===== src/rtl/a51_stream_engine.sv =====
// a51_stream_engine
//   Parallel-load A5/1 keystream engine. Loads a key and frame number, runs
//   key mix, frame mix and warm-up on the three majority-clocked LFSRs
//   (19/22/23 bits), then emits keystream packed into OUT_WIDTH-bit words
//   over a valid/ready handshake. The LFSRs freeze under backpressure.
//
// Ports
//   clk, reset      clock; synchronous active-high reset
//   start           begins a run (sampled in IDLE only)
//   key_in          key, mixed LSB first, captured on accepted start
//   frame_in        frame number, mixed LSB first, captured on accepted start
//   frame_load      (A51_FRAME_AUTOINC_EN only) 1: use frame_in, 0: use the
//                   internal auto-incrementing frame register
//   busy            high in every state except IDLE
//   phase           IDLE=0 KEYMIX=1 FRAMEMIX=2 WARMUP=3 STREAM=4 DRAIN=5
//   out_data        keystream word, first generated bit in the MSB
//   out_valid       out_data holds a word
//   out_ready       consumer accepts on out_valid && out_ready
//   done            one-cycle pulse after the final word is accepted
//
// Optional feature macro: A51_FRAME_AUTOINC_EN
module a51_stream_engine #(
  parameter int unsigned KEY_BITS      = 64,
  parameter int unsigned FRAME_BITS    = 22,
  parameter int unsigned WARMUP_CYCLES = 100,
  parameter int unsigned STREAM_BITS   = 228,
  parameter int unsigned OUT_WIDTH     = 8
) (
  input  logic                  clk,
  input  logic                  reset,
  input  logic                  start,
  input  logic [KEY_BITS-1:0]   key_in,
  input  logic [FRAME_BITS-1:0] frame_in,
`ifdef A51_FRAME_AUTOINC_EN
  input  logic                  frame_load,
`endif
  output logic                  busy,
  output logic [2:0]            phase,
  output logic [OUT_WIDTH-1:0]  out_data,
  output logic                  out_valid,
  input  logic                  out_ready,
  output logic                  done
);

  // Only whole words are generated; any remainder of STREAM_BITS that does
  // not fill a word is never produced.
  localparam int unsigned NUM_WORDS = STREAM_BITS / OUT_WIDTH;
  localparam int unsigned GEN_BITS  = NUM_WORDS * OUT_WIDTH;
  localparam int unsigned MAX_KF    = (KEY_BITS > FRAME_BITS) ? KEY_BITS : FRAME_BITS;
  localparam int unsigned MAX_WG    = (WARMUP_CYCLES > GEN_BITS) ? WARMUP_CYCLES : GEN_BITS;
  localparam int unsigned MAX_LEN   = (MAX_KF > MAX_WG) ? MAX_KF : MAX_WG;
  localparam int unsigned CNT_W     = $clog2(MAX_LEN + 1);
  localparam int unsigned SH_W      = OUT_WIDTH - 1;
  localparam int unsigned SC_W      = $clog2(OUT_WIDTH);

  typedef enum logic [2:0] {
    S_IDLE     = 3'd0,
    S_KEYMIX   = 3'd1,
    S_FRAMEMIX = 3'd2,
    S_WARMUP   = 3'd3,
    S_STREAM   = 3'd4,
    S_DRAIN    = 3'd5
  } state_e;

  state_e                state_q, state_d;
  logic [CNT_W-1:0]      cnt_q, cnt_d;
  logic [18:0]           r1_q, r1_d, mr1;
  logic [21:0]           r2_q, r2_d, mr2;
  logic [22:0]           r3_q, r3_d, mr3;
  logic [KEY_BITS-1:0]   key_sh_q, key_sh_d;
  logic [FRAME_BITS-1:0] frame_sh_q, frame_sh_d, frame_sel;
  logic [SH_W-1:0]       sh_q, sh_d;
  logic [SC_W-1:0]       sh_cnt_q, sh_cnt_d;
  logic [OUT_WIDTH-1:0]  hold_q, hold_d;
  logic                  hold_valid_q, hold_valid_d;
  logic                  done_q, done_d;
`ifdef A51_FRAME_AUTOINC_EN
  logic [FRAME_BITS-1:0] frame_reg_q, frame_reg_d;
`endif

  logic fb1, fb2, fb3, maj, accept, word_end, stall, gen, mix_bit, ks_bit;

  // LFSR feedback, majority step and handshake qualifiers
  always_comb begin
    fb1      = r1_q[18] ^ r1_q[17] ^ r1_q[16] ^ r1_q[13];
    fb2      = r2_q[21] ^ r2_q[20];
    fb3      = r3_q[22] ^ r3_q[21] ^ r3_q[20] ^ r3_q[7];
    maj      = (r1_q[8] & r2_q[10]) | (r1_q[8] & r3_q[10]) | (r2_q[10] & r3_q[10]);
    mr1      = (r1_q[8]  == maj) ? {r1_q[17:0], fb1} : r1_q;
    mr2      = (r2_q[10] == maj) ? {r2_q[20:0], fb2} : r2_q;
    mr3      = (r3_q[10] == maj) ? {r3_q[21:0], fb3} : r3_q;
    accept   = hold_valid_q & out_ready;
    // The word-completing bit goes straight to the holding register, so the
    // shift register only ever holds OUT_WIDTH-1 bits.
    word_end = (sh_cnt_q == SC_W'(OUT_WIDTH - 1));
    stall    = word_end & hold_valid_q & ~out_ready;
    gen      = (state_q == S_STREAM) & ~stall;
  end

  // State register
  always_ff @(posedge clk) begin
    if (reset) state_q <= S_IDLE;
    else       state_q <= state_d;
  end

  // Next-state logic
  always_comb begin
    state_d = state_q;
    case (state_q)
      S_IDLE:     if (start) state_d = S_KEYMIX;
      S_KEYMIX:   if (cnt_q == CNT_W'(KEY_BITS - 1)) state_d = S_FRAMEMIX;
      S_FRAMEMIX: if (cnt_q == CNT_W'(FRAME_BITS - 1))
                    state_d = (WARMUP_CYCLES == 0) ? S_STREAM : S_WARMUP;
      S_WARMUP:   if (cnt_q == CNT_W'(WARMUP_CYCLES - 1)) state_d = S_STREAM;
      S_STREAM:   if (gen && (cnt_q == CNT_W'(GEN_BITS - 1))) state_d = S_DRAIN;
      S_DRAIN:    if (accept) state_d = S_IDLE;
      default:    state_d = S_IDLE;
    endcase
  end

  // Output logic
  always_comb begin
    busy      = (state_q != S_IDLE);
    phase     = state_q;
    out_valid = hold_valid_q;
    out_data  = hold_q;
    done      = done_q;
  end

  // Datapath next-state
  always_comb begin
    r1_d         = r1_q;
    r2_d         = r2_q;
    r3_d         = r3_q;
    key_sh_d     = key_sh_q;
    frame_sh_d   = frame_sh_q;
    sh_d         = sh_q;
    sh_cnt_d     = sh_cnt_q;
    hold_d       = hold_q;
    hold_valid_d = hold_valid_q & ~accept;
    done_d       = (state_q == S_DRAIN) & accept;
    cnt_d        = cnt_q;
    mix_bit      = 1'b0;
    ks_bit       = 1'b0;
`ifdef A51_FRAME_AUTOINC_EN
    frame_reg_d  = done_d ? frame_reg_q + 1'b1 : frame_reg_q;
    frame_sel    = frame_load ? frame_in : frame_reg_q;
`else
    frame_sel    = frame_in;
`endif
    case (state_q)
      S_IDLE: begin
        if (start) begin
          key_sh_d   = key_in;
          frame_sh_d = frame_sel;
          r1_d       = '0;
          r2_d       = '0;
          r3_d       = '0;
          sh_d       = '0;
          sh_cnt_d   = '0;
`ifdef A51_FRAME_AUTOINC_EN
          if (frame_load) frame_reg_d = frame_in;
`endif
        end
      end
      S_KEYMIX, S_FRAMEMIX: begin
        // Key and frame are consumed from bit 0 of right-shifting copies.
        mix_bit = (state_q == S_KEYMIX) ? key_sh_q[0] : frame_sh_q[0];
        r1_d    = {r1_q[17:0], fb1 ^ mix_bit};
        r2_d    = {r2_q[20:0], fb2 ^ mix_bit};
        r3_d    = {r3_q[21:0], fb3 ^ mix_bit};
        if (state_q == S_KEYMIX) key_sh_d   = key_sh_q >> 1;
        else                     frame_sh_d = frame_sh_q >> 1;
        cnt_d   = cnt_q + 1'b1;
      end
      S_WARMUP: begin
        r1_d  = mr1;
        r2_d  = mr2;
        r3_d  = mr3;
        cnt_d = cnt_q + 1'b1;
      end
      S_STREAM: begin
        if (gen) begin
          r1_d   = mr1;
          r2_d   = mr2;
          r3_d   = mr3;
          ks_bit = mr1[18] ^ mr2[21] ^ mr3[22];
          cnt_d  = cnt_q + 1'b1;
          if (word_end) begin
            hold_d       = {sh_q, ks_bit};
            hold_valid_d = 1'b1;
            sh_cnt_d     = '0;
          end else begin
            sh_d     = SH_W'({sh_q, ks_bit});
            sh_cnt_d = sh_cnt_q + 1'b1;
          end
        end
      end
      default: ;
    endcase
    if (state_d != state_q) cnt_d = '0;
  end

  // Datapath registers
  always_ff @(posedge clk) begin
    if (reset) begin
      cnt_q        <= '0;
      r1_q         <= '0;
      r2_q         <= '0;
      r3_q         <= '0;
      key_sh_q     <= '0;
      frame_sh_q   <= '0;
      sh_q         <= '0;
      sh_cnt_q     <= '0;
      hold_q       <= '0;
      hold_valid_q <= 1'b0;
      done_q       <= 1'b0;
`ifdef A51_FRAME_AUTOINC_EN
      frame_reg_q  <= '0;
`endif
    end else begin
      cnt_q        <= cnt_d;
      r1_q         <= r1_d;
      r2_q         <= r2_d;
      r3_q         <= r3_d;
      key_sh_q     <= key_sh_d;
      frame_sh_q   <= frame_sh_d;
      sh_q         <= sh_d;
      sh_cnt_q     <= sh_cnt_d;
      hold_q       <= hold_d;
      hold_valid_q <= hold_valid_d;
      done_q       <= done_d;
`ifdef A51_FRAME_AUTOINC_EN
      frame_reg_q  <= frame_reg_d;
`endif
    end
  end

endmodule

===== config.mk =====
export PLATFORM = asap7
export DESIGN_NAME = a51_stream_engine
export DESIGN_NICKNAME = d
export VERILOG_FILES = /design/src/rtl/a51_stream_engine.sv
export SDC_FILE = /design/constraint.sdc
export NUM_CORES = 1
export LEC_CHECK = 0
export BUFFER_PORTS_ARGS = -buffer_cell BUFx4_ASAP7_75t_R
export CORE_ASPECT_RATIO = 0.7
export CORE_UTILIZATION = 30
export CORNER = BC
export DETAILED_ROUTE_END_ITERATION = 10
export HOLD_SLACK_MARGIN = 10.0
export PLACE_DENSITY = 0.55
export SYNTH_ARGS = -nofsm -noshare
export SYNTH_HDL_FRONTEND = slang
export SYNTH_SLANG_ARGS = --single-unit

===== constraint.sdc =====
# times in ps, capacitances in fF
create_clock -name clk -period 200 [get_ports clk]
set_clock_uncertainty 5 [all_clocks]
set_input_delay 50 -clock clk [delete_from_list [all_inputs] [get_ports clk]]
set_output_delay 50 -clock clk [all_outputs]
set_load 5 [all_outputs]

==> results.txt, run 1 <==
Unrepaired setup endpoints after global routing - yes
Vias in the first global route - 9079
Final setup fails - 171
Layout Utilization - 40.20%
FP Rows - 64
Vias - 9645
First drt pass iteration count - 4
First-pass GRT wire length - 4699 um
Sw frac - 25.22%
Worst reg2reg startpoint - phase[1]
RePlAce Congestion - 0.5310
Worst hold path depth - 3
Critical path fanouts, max - 6
Antenna Diode Count - 0
Failing checks - setup timing
Largest net degree at the start of global routing - 104
Worst Setup EP - key_sh_q[18]
Reg2reg end - key_sh_q[18]
Reg clk slew, reported paths - 11 ps
Share of layout cells above drive strength 1 - 45.88%
Root buf cell - BUFx8
Nets@finish - 1242
GR Layer Usage M4 - 1.951%
I/O pins - 104
Combinational power share - 18.2%
CP Launch Type - register
Grt ovf - 0
Hold WC Path Type - in2reg
Net switching power of the design - 0.0009626 W
Clk sinks - 181
FFs w/ async S/R, synth - 0%
# Max-Cap Violations - 0
Worst Path Required - 240 ps
Drt initial violations - 214
Yosys top cell by area - DFFHQNx1
Max-slew violations - 0
Setup TNS - -3099 ps
R2R depth - 9
All-layer global routing usage - 6.799%
CP Capture Type - register
Layout area overhead - 31.55%
H-tree levels - 4
WS Path Type - reg2reg
CORE AREA - 433.0 sq um
CP startpoint - phase[1]
IO Port Bufs - 103
Period utilisation layout - 114.3%
Syn nets - 1023
Yosys warns - 1
Post-synth top area share - 39.89%
Worst-margin pin slew - 206.5 ps
Hold Vio Cnt, Final - 0
Via density per instance - 7.465
Ys flop type - DFFHQNx1
Filler cells - 1976
Reg power frac - 39.4%
FMAX - 4373 MHz
Crit path time final - 228.7 ps
# DRC - 0
Detailed Place HPWL - 1848 um
Flop2flop setup slack - -29 ps
Outcome - finished, violations left
Count leader, synth - DFFHQNx1
WL final - 2955 um
GRT M2 Usage - 18.10%
CTS tree - done
Maximum clock path buffer count - 2
Static leakage power - 119.4 nW
Starting Density - 30.56%
Drt wl/cell - 2.287 um
Max-slew headroom - 35.46%
Die Width - 27.10 um
Die Area - 530.3 sq um
Seq/Total Area, Yosys - 39.89%
Number of synthesized register bits - 181
Power per Cell Area - 21930 nW/um^2
Synth Instances - 933
Latest clock arrival within the worst-skew pair - 63 ps
Top cells by count, synth - DFFHQNx1 (181), NAND2x1 (105), OA211x2 (101)
Crit path DAT - 269 ps
M3 usage - 11.61%
Clk pwr share - 42.4%
Average size of a mapped cell - 0.1418 sq um
Synth cell types - 38
Clock buffer count from CTS - 17
Busiest grt layer - M2
Peak VDD IR - 9.882 mV
Post-Syn Area - 132.3 sq um
Worst setup margin - -28.68 ps
Top post-synthesis cells by area - DFFHQNx1 (40%), AOI211x1 (12%), OA211x2 (8.9%)
Internal cell power - 0.002854 W
Die Ht - 19.57 um
Worst hold slack - 14.64 ps
Final ANT Viol Nets - 0
worst min path at each step:
stage                       start        endpoint
floorplan           frame_sh_q[1]   frame_sh_q[1]
global placement     key_sh_q[24]    key_sh_q[24]
detailed placement    key_sh_q[6]     key_sh_q[6]
CTS                  frame_in[21]  frame_sh_q[21]
global route         frame_in[21]  frame_sh_q[21]
finish               frame_in[21]  frame_sh_q[21]
per-layer routing:
| metal | wire (um) | share of wire [%] |
|---|---|---|
| M2 | 1407 | 48 |
| M3 | 1284 | 43 |
| M4 | 185 | 6.3 |
| M5 | 78 | 2.6 |
| M6 | 0 | 0 |
| M7 | 0 | 0 |
power groups by stage:
| stage | Sequential, W | Combinational, W | Clock, W |
|---|---|---|---|
| after floorplan | 0.00154 | 0.000406 | 0 |
| after global placement | 0.00154 | 0.000552 | 0 |
| after detailed placement | 0.00154 | 0.000552 | 0 |
| after CTS | 0.00150 | 0.000679 | 0.00164 |
| after global routing | 0.00150 | 0.000724 | 0.00168 |
| final | 0.00150 | 0.000695 | 0.00162 |
through the flow:
| stage | setup WS, ps | cell area (sq um) | power (W) | cells |
|---|---|---|---|---|
| after CTS | -27.90 | 171.9 | 0.003820 | 1281 |
| after detailed placement | -41.75 | 152.1 | 0.002093 | 1193 |
| after global placement | -40.51 | 152.1 | 0.002094 | 1193 |
| after global routing | -35.04 | 174.0 | 0.003911 | 1292 |
| final | -28.68 | 174.0 | 0.003816 | 1292 |
| after floorplan | -14.73 | 133.2 | 0.001944 | 933 |
placed cells by master, fill, tap and decap left out, types with 31 or more instances in the layout:
master,instances
AO21x1,64
AOI211x1,87
AOI21x1,66
BUFx3,92
BUFx4,101
BUFx6f,62
DFFHQNx1,178
INVx1,32
NAND2x1,77
NAND2x2,31
OA211x2,101
OR3x1,71
registers in the layout, summed over array words and instances (netlist names):
| signal | count |
|---|---|
| r2_q | 22 |
| cnt_q | 8 |
| r1_q | 19 |
| sh_cnt_q | 3 |
| phase | 3 |
| out_valid | 1 |
| done | 1 |
| sh_q | 7 |
| out_data | 8 |
| key_sh_q | 64 |
| r3_q | 23 |
| frame_sh_q | 22 |
kinds of logic after synthesis:
group	count (synthesis)	synth area share (%)
buf+inv	126	6.590
xor+xnor	17	2.061
simple gates	262	17.89
flops	181	39.89
compound gates	347	33.57
repair_timing:
action                                  4_1_cts  5_1_grt
setup buffers                                27        9
endpoints found under the hold margin         1        0
hold buffers                                  1        0
cloned                                       30        4
endpoints found under the setup margin      167      178
pin swaps                                    61       74
resized for setup                           160       29
worst max-delay path, stage by stage (launching register included):
cell and delay, ps:
DFFHQNx2 47, BUFx3 18, XOR2x2 22, NAND2x2 22
BUFx3 20, BUFx6f 15, BUFx6f 15, NAND2x1 6
OA211x2 25, AOI211x1 11
cell type report:
| type | instances | area [sq um] | area share, % |
|---|---|---|---|
| clock inverter | 7 | 1.035 | 0.5948 |
| sequential | 181 | 52.82 | 30.35 |
| tap | 128 | 3.732 | 2.145 |
| inverter | 37 | 1.779 | 1.022 |
| timing repair buffer | 283 | 33.67 | 19.34 |
| clock buffer | 24 | 6.955 | 3.996 |
| multi-input combinational | 632 | 74.05 | 42.55 |
Note: power is estimated with default switching activity, not from simulation.
==> run 2: changes to the inputs <==
--- a/config.mk
+++ b/config.mk
@@ -12,6 +12,7 @@
 export DETAILED_ROUTE_END_ITERATION = 10
 export HOLD_SLACK_MARGIN = 10.0
 export PLACE_DENSITY = 0.55
+export SETUP_SLACK_MARGIN = 50.0
 export SYNTH_ARGS = -nofsm -noshare
 export SYNTH_HDL_FRONTEND = slang
 export SYNTH_SLANG_ARGS = --single-unit
==> results.txt, run 2 (synthesized netlist as in run 1, its figures left out) <==
Outcome - finished, violations left
Failing checks - setup timing
Peak VDD IR - 10.48 mV (+6.0%)
Post-route cell area - 168.8 sq um (-3.0%)
First drt pass iteration count - 4 (unchanged)
FP Rows - 64 (unchanged)
Max-slew violations - 0 (unchanged)
CORE AREA - 433.0 sq um (unchanged)
WS Path Type - reg2reg
Worst reg2reg startpoint - phase[1]
Antenna Diode Count - 0 (unchanged)
M3 WL - 1208 um (-5.9%)
Maximum clock path buffer count - 2 (unchanged)
I/O pins - 104 (unchanged)
Worst slack, placed - -51.17 ps (-9.419 ps)
Layout Utilization - 38.98% (-1.2 points)
Largest regs - key_sh_q: 64 flops, r3_q: 23 flops
Worst Path Required - 240 ps (about the same)
First-pass GRT wire length - 4514 um (-3.9%)
Max-slew headroom - 80.51% (+45 points)
Via density per instance - 7.444 (-0.28%)
Vias in the first global route - 8854 (-2.5%)
Crit path DAT - 271 ps (+2 ps)
Final ANT Viol Nets - 0 (unchanged)
Clock buffer count from CTS - 17 (unchanged)
Layout area overhead - 27.57%
Die Ht - 19.57 um (unchanged)
Hold Vio Cnt, Final - 0 (unchanged)
Largest net degree at the start of global routing - 36 (-65%)
Period utilisation layout - 115.5% (+1.2 points)
Starting Density - 30.56% (unchanged)
Die Area - 530.3 sq um (unchanged)
Die Width - 27.10 um (unchanged)
Final cell count without fillers - 1263 (-2.2%)
Root buf cell - BUFx8
Filler cells - 1970 (-0.30%)
Final setup fails - 170 (-0.58%)
Post-DP Area - 152.5 sq um (+0.28%)
Power per Cell Area - 22400 nW/um^2 (+2.2%)
Worst setup margin - -31.04 ps (-2.353 ps)
Vias - 9402 (-2.5%)
# DRC - 0 (unchanged)
Clk sinks - 181 (unchanged)
Worst-margin pin slew - 62.35 ps (-144.2 ps)
Placed cells - 1195 (+0.17%)
Static leakage power - 112.4 nW (-5.8%)
# Max-Cap Violations - 0 (unchanged)
Unrepaired setup endpoints after global routing - yes
CP Capture Type - register
Reg clk slew, reported paths - 13 ps (+2 ps)
Reg with most FFs - key_sh_q
Wl on M2 - 1351 um (-4.0%)
Nets@finish - 1212 (-2.4%)
Largest register FFs - 64 (unchanged)
Drt initial violations - 244 (+14%)
Uppermost layer routed - M5
Critical path fanouts, max - 11 (+5)
Hold_sp - frame_in[4]
Drt wl/cell - 2.226 um (-2.7%)
CTS tree - done
Share of layout cells above drive strength 1 - 44.32% (-1.6 points)
Latest clock arrival within the worst-skew pair - 62 ps (about the same)
H-tree levels - 4 (unchanged)
Setup TNS - -3781 ps (-681.9 ps)
CP Launch Type - register
Detailed Place HPWL - 1895 um (+2.5%)
Grt ovf - 0 (unchanged)
IO Port Bufs - 103 (unchanged)
WL final - 2812 um (-4.8%)
Most common cell after layout, fill and taps aside - DFFHQNx1
RePlAce Congestion - 0.5409 (+1.9%)
DR WL M4 - 171 um (-7.6%)
FMAX - 4328 MHz (-1.0%)
CP startpoint - phase[1]
All-layer global routing usage - 6.538% (-0.26 points)
Commonest non-fill, non-tap cells in the layout - DFFHQNx1 (178), OA211x2 (101), BUFx4 (99)
Hold WC Path Type - in2reg
Crit path time final - 231.0 ps (+2.353 ps)
==> run 2: cell count changes in the layout (fill, tap and decap cells not counted), sizes merged <==
cell | before | now
BUF | 307 | 282
INV | 42 | 45
NAND2 | 108 | 107
CKINVDC | 2 | 1
AND2 | 26 | 21
==> run 2: power by group <==
part / internal (W) / leakage (nW) / total, W / switching, W
logic: 0.000331 / 75.3 / 0.000631 / 0.000301
clock network: 0.00101 / 7.60 / 0.00165 / 0.000633
registers: 0.00146 / 29.6 / 0.00150 / 0.0000436
total: 0.00280 / 112 / 0.00378 / 0.000978
==> run 2: per-layer routing <==
metal	GRT usage, %	vias to the layer above
M1	-	3759
M2	17.45	5189
M3	11.17	364
M4	1.792	90
M5	1.753	0
M6	0	0
M7	0	-
==> run 2: worst paths after layout <==
kind / to / slack [ps] / cells after the start
min: frame_sh_q[4] / 15 / 4
min reg2reg: key_sh_q[53] / 34 / 1
max: key_sh_q[28] / -31 / 9
max reg2reg: key_sh_q[28] / -31 / 9
==> run 2: worst max-delay path: stages (launching register included) <==
cell and delay (ps):
DFFHQNx2 47, BUFx3 18, BUFx6f 12, XOR2x2 22, NAND2x2 18, BUFx6f 21
BUFx12f 18, NAND2x1 8, OA211x2 26, AOI211x1 11
==> run 2: repair_timing <==
action	CTS	global route
hold endpoints to repair	2	0
pin swaps	45	59
hold buffers	2	0
gates resized for setup	84	38
cloned	10	2
setup endpoints to repair	195	195
setup buffers	14	8
==> run 2: layout make-up <==
class                      count  area, sq um  area share (%)
clock buffer                  23        6.838           4.051
clock inverter                 9        1.123          0.6652
inverter                      37        1.823           1.080
multi-input combinational    626        72.94           43.22
sequential                   181        52.82           31.30
tap                          128        3.732           2.211
timing repair buffer         259        29.50           17.48
==> run 2: metrics by stage <==
stage	hold WS (ps)	total power, W
3_5_place_dp	34.19	0.002097
6_report	14.80	0.003781
2_1_floorplan	33.22	0.001946
5_1_grt	13.20	0.003875
4_1_cts	10.59	0.003780
3_3_place_gp	34.31	0.002098
==> run 3: changes to the inputs <==
--- a/config.mk
+++ b/config.mk
@@ -5,13 +5,13 @@
 export SDC_FILE = /design/constraint.sdc
 export NUM_CORES = 1
 export LEC_CHECK = 0
-export BUFFER_PORTS_ARGS = -buffer_cell BUFx4_ASAP7_75t_R
+export BUFFER_PORTS_ARGS = -buffer_cell BUFx2_ASAP7_75t_R
 export CORE_ASPECT_RATIO = 0.7
-export CORE_UTILIZATION = 30
+export CORE_UTILIZATION = 43
 export CORNER = BC
 export DETAILED_ROUTE_END_ITERATION = 10
 export HOLD_SLACK_MARGIN = 10.0
-export PLACE_DENSITY = 0.55
+export PLACE_DENSITY = 0.7
 export SETUP_SLACK_MARGIN = 50.0
 export SYNTH_ARGS = -nofsm -noshare
 export SYNTH_HDL_FRONTEND = slang
==> results.txt, run 3 (synthesized netlist as in run 1, its figures left out) <==
CP Launch Type - register
I/O pins - 104 (unchanged)
Reg with most FFs - key_sh_q
Crit path DAT - 176 ps (-95 ps)
Worst setup margin - -30.90 ps (+0.1384 ps)
Root buf cell - BUFx4
Max-slew violations - 0 (unchanged)
Maximum clock path buffer count - 2 (unchanged)
First-pass GRT wire length - 4714 um (+4.4%)
CORE AREA - 304.7 sq um (-30%)
Die Width - 22.97 um (-15%)
Peak VDD IR - 11.75 mV (+12%)
Crit path time final - 230.9 ps (-0.1384 ps)
Worst-margin pin slew - 99.76 ps (+37.41 ps)
Die Ht - 16.68 um (-15%)
IO Port Bufs - 103 (unchanged)
Combinational power share - 20.2% (+3.5 points)
Placed cells - 1156 (-3.3%)
Reg clk slew, reported paths - 14 ps (about the same)
Vias in the first global route - 9439 (+6.6%)
Largest net degree at the start of global routing - 43 (+19%)
Largest register FFs - 64 (unchanged)
Die Area - 382.9 sq um (-28%)
Most common cell after layout, fill and taps aside - DFFHQNx1
FMAX - 4331 MHz (about the same)
WL final - 2893 um (+2.9%)
Reg power frac - 43.1% (+3.4 points)
Drt wl/cell - 2.153 um (-3.3%)
All-layer global routing usage - 9.311% (+2.8 points)
H-tree levels - 4 (unchanged)
Hold WC Path Type - in2reg
Clk pwr share - 36.7% (-6.9 points)
# Max-Cap Violations - 0 (unchanged)
Sw frac - 26.26% (+0.40 points)
Critical path fanouts, max - 4 (-7)
Net switching power of the design - 0.0009137 W (-6.5%)
RePlAce Congestion - 0.5352 (-1.1%)
Nets@finish - 1313 (+8.3%)
Flop2flop setup slack - -27 ps (+4 ps)
Worst Path Required - 145 ps (-95 ps)
Failing checks - setup timing
Clock buffer count from CTS - 17 (unchanged)
CP Capture Type - output port
Setup TNS - -3087 ps (+694.2 ps)
Layout area overhead - 31.90%
Commonest non-fill, non-tap cells in the layout - DFFHQNx1 (177), BUFx2 (176), OA211x2 (101)
Latest clock arrival within the worst-skew pair - 65 ps (+3 ps)
Period utilisation layout - 115.4% (about the same)
Detailed Place HPWL - 1735 um (-8.4%)
Starting Density - 43.42% (+13 points)
Antenna Diode Count - 0 (unchanged)
Vias - 10240 (+8.9%)
Drt initial violations - 198 (-19%)
WS Path Type - reg2out
R2R depth - 8 (-1)
Hold Vio Cnt, Final - 0 (unchanged)
Max-slew headroom - 68.82% (-12 points)
Worst hold path depth - 4 (unchanged)
Outcome - finished, violations left
Grt ovf - 0 (unchanged)
Final setup fails - 166 (-2.4%)
First drt pass iteration count - 4 (unchanged)
Via density per instance - 7.621 (+2.4%)
Filler cells - 1276 (-35%)
Unrepaired setup endpoints after global routing - yes
# DRC - 0 (unchanged)
Share of layout cells above drive strength 1 - 50.49% (+6.2 points)
Static leakage power - 118.3 nW (+5.2%)
Final cell count without fillers - 1344 (+6.4%)
Largest regs - key_sh_q: 64 flops, r3_q: 23 flops
Clk sinks - 181 (unchanged)
Power per Cell Area - 19940 nW/um^2 (-11%)
FP Rows - 54 (-16%)
Final ANT Viol Nets - 0 (unchanged)
Internal cell power - 0.002566 W (-8.5%)
CTS tree - done
[run 3: final timing paths]
path / startpoint / endpoint
min reg2reg: key_sh_q[1] / key_sh_q[1]
max: phase[0] / busy
min: key_in[45] / key_sh_q[45]
max reg2reg: phase[0] / r3_q[3]
[run 3: worst max-delay path: stages, from the launching register on]
cell and delay (ps):
DFFHQNx1 39, BUFx3 19, AND2x4 16, BUFx6f 13, NAND2x2 9, BUFx6f 14
[run 3: area by class of cell]
cell class | instances | area (sq um) | share of cell area, %
inverters | 37 | 1.852 | 1.061
well taps | 108 | 3.149 | 1.805
clock buffers | 25 | 5.132 | 2.941
flip-flops and latches | 181 | 52.84 | 30.28
clock inverters | 7 | 0.6269 | 0.3593
repair buffers | 351 | 35.58 | 20.39
multi-input cells | 635 | 75.33 | 43.17
[run 3: repair_timing]
item,CTS,global route
endpoints found under the hold margin,72,14
cloned,30,3
endpoints found under the setup margin,193,194
hold buffers,72,14
resized for setup,165,40
pin swaps,72,60
setup buffers,29,8
[run 3: power groups by stage]
| stage | clock network [W] | logic, W | registers [W] |
|---|---|---|---|
| 3_5_place_dp | 0 | 0.000515 | 0.00154 |
| 4_1_cts | 0.00129 | 0.000668 | 0.00150 |
| 2_1_floorplan | 0 | 0.000409 | 0.00154 |
| 3_3_place_gp | 0 | 0.000512 | 0.00154 |
| 6_report | 0.00128 | 0.000701 | 0.00150 |
| 5_1_grt | 0.00133 | 0.000729 | 0.00150 |
[run 3: metal layers]
layer  vias up  wire length (um)  GRT usage (%)
M6           0                 0              0
M7           -                 0              0
M5           0                88          2.924
M4          83               244          2.196
M3         568              1317          16.49
M2        5622              1242          24.15
M1        3970                 -              -
[run 3: per-stage QoR]
| step | worst slack, ps | area (sq um) | power [W] | hold WS (ps) | utilization (%) |
|---|---|---|---|---|---|
| after global placement | -33.30 | 147.1 | 0.002054 | 34.31 | 48.29 |
| after detailed placement | -35.63 | 147.1 | 0.002057 | 34.21 | 48.29 |
| final | -30.90 | 174.5 | 0.003480 | 13.64 | 57.27 |
| after global routing | -41.60 | 174.5 | 0.003563 | 10.16 | 57.27 |
| after floorplan | -14.73 | 133.7 | 0.001946 | 33.22 | - |
| after CTS | -35.85 | 170.6 | 0.003455 | 10.05 | 55.99 |
